[src/rtl/lock_fsm.sv]
// Seven-press combination lock: rising edges on b0/b1 step through CODE; unlock in S7.
// Optional LOCK_SYNC_EN: two-flop synchronizers on b0/b1 ahead of edge detection.
module lock_fsm #(
    parameter logic [6:0] CODE = 7'h6A
) (
    input  logic       clk,
    input  logic       rst,
    input  logic       b0,
    input  logic       b1,
    output logic       unlock,
    output logic [2:0] state
);

    // state | meaning
    // S0    | idle, no progress
    // S1-S6 | that many correct presses entered
    // S7    | unlocked; any press relocks to S0
    typedef enum logic [2:0] {
        S0 = 3'd0,
        S1 = 3'd1,
        S2 = 3'd2,
        S3 = 3'd3,
        S4 = 3'd4,
        S5 = 3'd5,
        S6 = 3'd6,
        S7 = 3'd7
    } state_t;

    // Pad to 8 bits so every state value is a legal index.
    localparam logic [7:0] CODE_EXT = {1'b0, CODE};

    state_t state_q;
    logic   b0_in;
    logic   b1_in;
    logic   b0_q;
    logic   b1_q;
    logic   rise0;
    logic   rise1;
    logic   any_rise;
    logic   single;
    logic   code_bit;
    logic   match;

`ifdef LOCK_SYNC_EN
    logic [1:0] b0_sync;
    logic [1:0] b1_sync;

    always_ff @(posedge clk or negedge rst) begin
        if (!rst) begin
            b0_sync <= 2'b00;
            b1_sync <= 2'b00;
        end else begin
            b0_sync <= {b0_sync[0], b0};
            b1_sync <= {b1_sync[0], b1};
        end
    end

    assign b0_in = b0_sync[1];
    assign b1_in = b1_sync[1];
`else
    assign b0_in = b0;
    assign b1_in = b1;
`endif

    assign rise0    = b0_in & ~b0_q;
    assign rise1    = b1_in & ~b1_q;
    assign any_rise = rise0 | rise1;
    assign single   = rise0 ^ rise1;
    assign code_bit = CODE_EXT[state_q];
    // With a single press, rise1 identifies which button it was.
    assign match    = single & (rise1 == code_bit);

    always_ff @(posedge clk or negedge rst) begin
        if (!rst) begin
            state_q <= S0;
            unlock  <= 1'b0;
            b0_q    <= 1'b0;
            b1_q    <= 1'b0;
        end else begin
            b0_q <= b0_in;
            b1_q <= b1_in;
            if (state_q == S7) begin
                if (any_rise) begin
                    state_q <= S0;
                    unlock  <= 1'b0;
                end
            end else if (match) begin
                state_q <= state_t'(state_q + 3'd1);
                unlock  <= (state_q == S6);
            end else if (any_rise) begin
                state_q <= S0;
                unlock  <= 1'b0;
            end
        end
    end

    assign state = state_q;

endmodule

[config.mk]
export PLATFORM = ihp-sg13g2
export DESIGN_NAME = lock_fsm
export DESIGN_NICKNAME = d
export VERILOG_FILES = /design/src/rtl/lock_fsm.sv
export SDC_FILE = /design/constraint.sdc
export NUM_CORES = 1
export LEC_CHECK = 0
export ABC_AREA = 1
export BUFFER_PORTS_ARGS = -buffer_cell sg13g2_buf_2
export CAP_MARGIN = 20
export CORE_AREA = 18 18 81 84
export DETAILED_ROUTE_END_ITERATION = 10
export DIE_AREA = 0 0 99 102
export GPL_ROUTABILITY_DRIVEN = 0
export SYNTH_ARGS = -nofsm -noshare
export SYNTH_HDL_FRONTEND = slang
export SYNTH_SLANG_ARGS = --single-unit
[constraint.sdc]
create_clock -name clk -period 0.9 [get_ports clk]
set_input_delay 0.18 -clock clk [delete_from_list [all_inputs] [get_ports clk]]
set_output_delay 0.18 -clock clk [all_outputs]
set_load 0.02 [all_outputs]
==> results.cfg, run 1 <==
[min_path]
min_path_type = in2reg

[sta]
finalWorstPathRequiredPeriod_ns = 0.773
fanout_violations = 0
final_min_period_over_clock_period_pct = 85.9
timing.final.setup_violations = 0
final_hold_violation_count = 0
slew-limit-headroom_pct = 93.1
fin_worst_skew_ns = 0.00304
setup_repair_after_global_routing_missed_its_margin = no
tightestPinTransition_ns = 0.174
maxSlewViolCount = 0
achievable_clock_frequency_mhz = 1290
totalNegativeSetupSlack_ns = 0

[cts]
postCtsSetupRepairBufs = 0
clkSinkCount = 6
cts_max_path_buffers = 2
numCtsBuffers = 3
clk_latency_ns = 0.14
cts_tree = done
post_cts.resized_instances = 0
clkTransAtPathRegs_ns = 0.04
clk_root_buffer_cell = sg13g2_buf_2
hold_buffers = 0
cts_max_level = 1

[global_routing]
grt_use_total_pct = 1.65
grt_overflow = 0
antenna_found_initial = 0
grt_pass1_vias = 282
grt_first_pass_wirelength_um = 1630
grt_max_degree = 7

[pwr]
netSwitchingPower_w = 0.000232
combPwrFrac_pct = 25.0
p_per_area_nw_per_um2 = 1290
vdd.ir_drop.worst_mv = 4.34
share_seq_of_total_power_pct = 59.7
internal_power_w = 0.000594
p_sw_share_pct = 28.0
power.static_leakage_nw = 210
pwr-share-clk_pct = 15.2

[critical_path]
launching_element_type_of_the_critical_path = register
worst-setup-path-type = reg2reg
worstPathRequired_ns = 0.93
path_max_fanout = 6
crit_arrival_ns = 0.80
endpoint_kind = register

[layout]
filler_cell_count = 308
final-instance-count-excl-fill = 46
final_area_um2 = 640
n_antenna_cell = 0
post-route-util_pct = 16.0
fin_nets = 52
area_growth_pct = 17.3
final_layout_size_suffix_gt1_share_pct = 32.6
mostFrequentLayoutCell = sg13g2_nand2_1
layout.cells.most_common_list = sg13g2_nand2_1, sg13g2_buf_2, sg13g2_nand3_1

[detailed_routing]
drt-wirelength-per-cell_um = 20.4
metal4RoutedLength_um = 6
antenna_left = 0
post-route-drc-count = 0
detail_route.wirelength.metal2_um = 419
metal3RoutedLength_um = 512
vias = 248
vias_per_cell = 5.39
drt_iter0_drc = 37
finalWirelength_um = 938
drt_pass1_iterations = 4

[floorplanning]
floorplan.die.height_um = 102
n_tap_cell = 0
die_x_um = 99
core_um2 = 4010
design.portCount = 8
effective_utilization_at_floorplan_pct = 13.6
site_rows = 17
die_area_um2 = 10100

[job]
maxCapViolCount = 0

[place]
dpl.cell_count = 43
dp_hpwl_um = 756
numPortBuffers = 7
placement.cell_area_um2 = 610

[synth]
ys_warn_count = 1
post_synth_num_cell_types = 9
synth.cell_area_um2 = 546
mappedNetlistNets = 40
seq_area_frac_synth_pct = 53.8
post_synth.cell_area_avg_um2 = 15.2
netlist_instances = 36
postSynthRegisterBits = 6

[outcome]
run_status = finished clean
-- cells in the mapped netlist --
master	number	area, um2
sg13g2_and3_1	1	12.7
sg13g2_nor2b_2	1	12.7
sg13g2_nor2_1	2	14.5
sg13g2_nand2_2	2	21.8
sg13g2_nand3_1	6	54.4
sg13g2_xnor2_1	2	29.0
sg13g2_nand2_1	11	79.8
sg13g2_inv_1	5	27.2
sg13g2_dfrbpq_1	6	294
-- logic make-up (layout without fill, tap and decap cells) --
kind of cell           after synthesis  after routing  synth area share (%)
AND/OR/NAND/NOR                     23             23                  35.9
flip-flops                           6              6                  53.8
buffers and inverters                5             15                  4.98
XOR/XNOR                             2              2                  5.32
-- worst max-delay path, cell delays in order, from the launching register on --
cell and delay (ns):
sg13g2_dfrbpq_2 0.21, sg13g2_xnor2_1 0.12, sg13g2_nand2_2 0.05, sg13g2_nand3_1 0.15, sg13g2_nand3_1 0.09, sg13g2_nand2_1 0.05
-- through the flow --
step / hold slack [ns] / power [W] / worst slack [ns]
final: 0.131 / 0.000826 / 0.127
after global routing: 0.118 / 0.000883 / 0.0160
after CTS: 0.125 / 0.000823 / 0.0944
after detailed placement: 0.280 / 0.000698 / 0.0971
after global placement: 0.279 / 0.000694 / 0.130
after floorplan: 0.212 / 0.000621 / 0.130
-- power by group through the flow --
| stage | logic (W) | clock network, W | registers (W) |
|---|---|---|---|
| floorplan | 0.000114 | 0 | 0.000507 |
| global placement | 0.000207 | 0 | 0.000488 |
| detailed placement | 0.000207 | 0 | 0.000490 |
| CTS | 0.000206 | 0.000130 | 0.000487 |
| global route | 0.000238 | 0.000143 | 0.000502 |
| finish | 0.000207 | 0.000126 | 0.000493 |
-- layout make-up --
cell class | count | area, um2 | share of cell area (%)
timing repair buffer | 7 | 63.5 | 9.92
sequential | 6 | 298 | 46.5
inverter | 5 | 27.2 | 4.25
multi-input combinational | 25 | 225 | 35.1
clock buffer | 3 | 27.2 | 4.25
-- per-layer routing --
layer / track usage (%) / part of all wire [%] / vias up
Metal2: 3.15 / 45 / 108
Metal3: 3.38 / 55 / 4
Metal4: 0 / 0.64 / 0
Metal5: 0 / 0 / -
Metal1: - / - / 136
-- path summary, 6_finish.rpt --
kind | end | slack [ns] | cells past startpoint | startpoint
max | state[0] | 0.13 | 5 | state[0]
min | b1_q | 0.13 | 1 | b1
max reg2reg | state[0] | 0.13 | 5 | state[0]
min reg2reg | unlock | 0.30 | 2 | unlock
max in group asynchronous | b1_q | 0.61 | 1 | rst
min in group asynchronous | state[1] | 0.26 | 1 | rst
-- flip-flops by register name, indices dropped and copies added, names as in the netlist --
signal / cells
b0_q: 1
unlock: 1
b1_q: 1
state: 3
Power figures use the tool's default switching activity.
==> inputs of run 2 (changes only) <==
clock period = 0.8 ns   (was 0.9 ns; I/O delays follow)
==> run 2 against run 1 <==
  * Fmax is 1.3% lower
  * Non-clock buffer count rose by 6
  * Flip-flop and latch count unchanged
  * Sequential share of layout area down 3.4 points
  * Worst setup slack got worse by 0.11 ns
  * Largest power group unchanged
==> results.cfg, run 2 (synthesized netlist as in run 1, its figures left out) <==
[outcome]
run_status = finished clean

[sta]
maxSlewViolCount = 0
final_hold_violation_count = 0
slew-limit-headroom_pct = 92.8
fanout_violations = 0
fin_worst_skew_ns = 0.000926
finalWorstPathRequiredPeriod_ns = 0.783
timing.final.setup_violations = 0
final.setup.worst_slack_ns = 0.0165
setup_repair_after_global_routing_missed_its_margin = yes
fin_worst_hold_slack_ns = 0.109
tightestPinTransition_ns = 0.180
achievable_clock_frequency_mhz = 1280
totalNegativeSetupSlack_ns = 0
final_min_period_over_clock_period_pct = 97.9

[global_routing]
grt_overflow = 0
grt_first_pass_wirelength_um = 1670
grt_pass1_vias = 273
grt_use_total_pct = 1.68
grt_max_degree = 7
antenna_found_initial = 0

[layout]
area_growth_pct = 26.6
largest_register_ff_count = 3
fin_nets = 58
mostFrequentLayoutCell = sg13g2_nand2_1
n_antenna_cell = 0
layout.cells.most_common_list = sg13g2_nand2_1, sg13g2_buf_2, sg13g2_nand3_1
final_layout_size_suffix_gt1_share_pct = 30.8

[cts]
hold_buffers = 0
clk_latency_ns = 0.14
clkSinkCount = 6
clkTransAtPathRegs_ns = 0.04
numCtsBuffers = 3
cts_max_level = 1
clk_root_buffer_cell = sg13g2_buf_2
cts_max_path_buffers = 2
cts_tree = done

[min_path]
min_path_type = in2reg

[detailed_routing]
antenna_left = 0
drt-wirelength-per-cell_um = 19.1
drt_pass1_iterations = 3
vias = 256
drt_iter0_drc = 26
vias_per_cell = 4.92
finalWirelength_um = 993
post-route-drc-count = 0

[place]
dp_hpwl_um = 785
numPortBuffers = 7
dpl_worst_slack_ns = 0.00906

[critical_path]
endpoint_kind = register
path_max_fanout = 4
crit_arrival_ns = 0.81
worstPathRequired_ns = 0.83
launching_element_type_of_the_critical_path = register
worst-setup-path-type = reg2reg

[floorplanning]
n_tap_cell = 0
site_rows = 17
effective_utilization_at_floorplan_pct = 13.6
die_x_um = 99
design.portCount = 8
die_area_um2 = 10100
core_um2 = 4010
floorplan.die.height_um = 102

[pwr]
power.static_leakage_nw = 208
p_per_area_nw_per_um2 = 1420
vdd.ir_drop.worst_mv = 2.27

[job]
maxCapViolCount = 0
-- run 2: where the power goes --
part	internal, W	switching [W]
sequential	0.000497	0.0000257
clock	0.0000736	0.0000673
combinational	0.000140	0.000182
total	0.000710	0.000275
-- run 2: cell type report --
cell class / count / area [um2]
clock buffer: 3 / 27.2
sequential: 6 / 298
inverter: 5 / 27.2
timing repair buffer: 13 / 114
fill: 300 / 3320
multi-input combinational: 25 / 225
-- run 2: worst paths after layout --
kind / start / to / slack, ns / depth (start not counted)
min in group asynchronous: rst / state[0] / 0.24 / 1
worst max register to register: state[0] / state[1] / 0.02 / 6
worst min-delay path: b1 / b1_q / 0.11 / 1
worst max-delay path: state[0] / state[1] / 0.02 / 6
max in group asynchronous: rst / b1_q / 0.54 / 1
worst min register to register: unlock / unlock / 0.30 / 2
-- run 2: through the flow --
stage                     total power [W]  util (%)  area [um2]  cells
final                            0.000985      17.2         691     52
after global routing              0.00105      17.2         691     52
after CTS                        0.000954      16.4         659     49
after detailed placement         0.000808      15.7         631     46
after global placement           0.000802      15.7         631     46
after floorplan                  0.000699         -         546     36
-- run 2: critical path: stages, from the launching register on --
cell and delay, ns:
sg13g2_dfrbpq_2 0.20, sg13g2_xnor2_1 0.13, sg13g2_nand2_2 0.07, sg13g2_nand3_1 0.05
sg13g2_buf_4 0.10, sg13g2_nand3_1 0.08, sg13g2_nand2_1 0.04
-- run 2: layer usage --
metal   wire length, um  GRT usage, %  vias up
Metal1                -             -      148
Metal2              505          4.09      105
Metal3              465          2.75        3
Metal4               22             0        0
Metal5                0             0        -
-- run 2: timing repair --
action	CTS	global route
resized for setup	0	2
setup endpoints to repair	0	5
endpoints found under the hold margin	0	0
setup buffers	0	3
==> inputs of run 3 (changes only) <==
clock period = 0.93 ns   (was 0.8 ns; I/O delays follow)
==> run 3 against run 2 <==
  * Worst setup slack better by 0.097 ns
  * Critical endpoint unchanged
  * Combinational power is 37% lower
  * Via count is 0.78% higher
  * Core utilization is 1.4 points lower
  * Die area stayed put
  * Cell count is 12% lower
==> results.cfg, run 3 (synthesized netlist as in run 1, its figures left out) <==
[sta]
final_hold_violation_count = 0
maxSlewViolCount = 0
timing.final.setup_violations = 0
setup_repair_after_global_routing_missed_its_margin = no
finalWorstPathRequiredPeriod_ns = 0.817
tightestPinTransition_ns = 0.163
fin_worst_hold_slack_ns = 0.135
achievable_clock_frequency_mhz = 1220
totalNegativeSetupSlack_ns = 0
final_min_period_over_clock_period_pct = 87.8
fin_worst_skew_ns = 0.00176
slew-limit-headroom_pct = 93.5
fanout_violations = 0

[critical_path]
worst-setup-path-type = reg2reg
endpoint_kind = register
crit_path_frequent_cell = sg13g2_nand3_1
worst_path_largest_cell_delay_ns = 0.23
crit_family = simple AND/OR/NAND/NOR gates
worstPathRequired_ns = 0.96
crit_slowest_cell = sg13g2_dfrbpq_1
cp_num_buf_inv = 0
launching_element_type_of_the_critical_path = register
path_max_fanout = 6
crit_arrival_ns = 0.84
crit_chain = xnor2_1 > nand2_2 > nand3_1 > nand3_1 > nand2_1

[floorplanning]
effective_utilization_at_floorplan_pct = 13.6
n_tap_cell = 0
core_um2 = 4010
site_rows = 17
design.portCount = 8
die_x_um = 99
die_area_um2 = 10100
floorplan.die.height_um = 102

[pwr]
netSwitchingPower_w = 0.000224
pwr-share-clk_pct = 15.1
power.static_leakage_nw = 209
internal_power_w = 0.000568
vdd.ir_drop.worst_mv = 2.85
p_per_area_nw_per_um2 = 1240
share_seq_of_total_power_pct = 59.1
p_sw_share_pct = 28.3
combPwrFrac_pct = 25.8

[global_routing]
antenna_found_initial = 0
grt_max_degree = 7
grt_pass1_vias = 252
grt_use_total_pct = 1.53
grt_overflow = 0
grt_first_pass_wirelength_um = 1520

[cts]
postCtsSetupRepairBufs = 0
numCtsBuffers = 3
clkTransAtPathRegs_ns = 0.04
post_cts.resized_instances = 0
cts_max_level = 1
clk_latency_ns = 0.14
cts_tree = done
clk_root_buffer_cell = sg13g2_buf_2
clkSinkCount = 6
hold_buffers = 0
cts_max_path_buffers = 2

[layout]
filler_cell_count = 308
post-route-util_pct = 15.9
final-instance-count-excl-fill = 46
final_layout_size_suffix_gt1_share_pct = 28.3
sequential_area_um2 = 294
area_growth_pct = 16.6
area_occupied_by_multi_input_gates_um2 = 225
mostFrequentLayoutCell = sg13g2_nand2_1
n_antenna_cell = 0
layout.cells.most_common_list = sg13g2_nand2_1, sg13g2_buf_2, sg13g2_nand3_1, sg13g2_dfrbpq_1, sg13g2_inv_1
fin_nets = 52
largest_register_ff_count = 3

[detailed_routing]
metal4RoutedLength_um = 13
post-route-drc-count = 0
drt_iter0_drc = 10
metal3RoutedLength_um = 457
drt_pass1_iterations = 2
drt-wirelength-per-cell_um = 20.7
vias_per_cell = 5.61
vias = 258
antenna_left = 0
detail_route.wirelength.metal2_um = 483
finalWirelength_um = 954
dr.max_layer_used = Metal4

[outcome]
run_status = finished clean

[place]
numPortBuffers = 7
dp_hpwl_um = 734
dpl.cell_count = 43

[job]
maxCapViolCount = 0

[min_path]
min_path_type = in2reg
run 3: path summary, 6_finish.rpt:
| kind | from | end | slack, ns | cells after the start |
|---|---|---|---|---|
| max in group asynchronous | rst | b0_q | 0.63 | 1 |
| max reg2reg | state[0] | state[1] | 0.11 | 5 |
| min | b0 | b0_q | 0.13 | 1 |
| min in group asynchronous | rst | state[1] | 0.27 | 1 |
| max | state[0] | state[1] | 0.11 | 5 |
| min reg2reg | unlock | unlock | 0.30 | 2 |
run 3: final cells by class:
class | instances | share of cell area [%]
repair buffers | 7 | 9.97
flip-flops and latches | 6 | 46.2
multi-input cells | 25 | 35.3
inverters | 5 | 4.27
clock buffers | 3 | 4.27
run 3: routing by layer:
metal	up-vias	track usage, %
Metal2	119	3.53
Metal3	3	2.68
Metal1	136	-
Metal5	-	0
Metal4	0	0
run 3: worst register-to-register path, delay by kind of cell (launching register included):
family / cells / stage delay (ns)
and+or+nand+nor: 4 / 0.34
DFF: 1 / 0.23
xor gates and xnor gates: 1 / 0.14
run 3: through the flow:
step / area, um2 / total power (W) / setup WS, ns
global placement: 610 / 0.000671 / 0.122
detailed placement: 610 / 0.000674 / 0.125
finish: 637 / 0.000792 / 0.113
global route: 637 / 0.000834 / 0.0154
floorplan: 546 / 0.000601 / 0.160
CTS: 637 / 0.000797 / 0.102
run 3: power by group through the flow:
| stage | Clock [W] | Combinational (W) | Sequential, W |
|---|---|---|---|
| finish | 0.000120 | 0.000204 | 0.000468 |
| global route | 0.000131 | 0.000229 | 0.000475 |
| CTS | 0.000123 | 0.000204 | 0.000471 |
| detailed placement | 0 | 0.000200 | 0.000475 |
| global placement | 0 | 0.000200 | 0.000471 |
| floorplan | 0 | 0.000110 | 0.000491 |
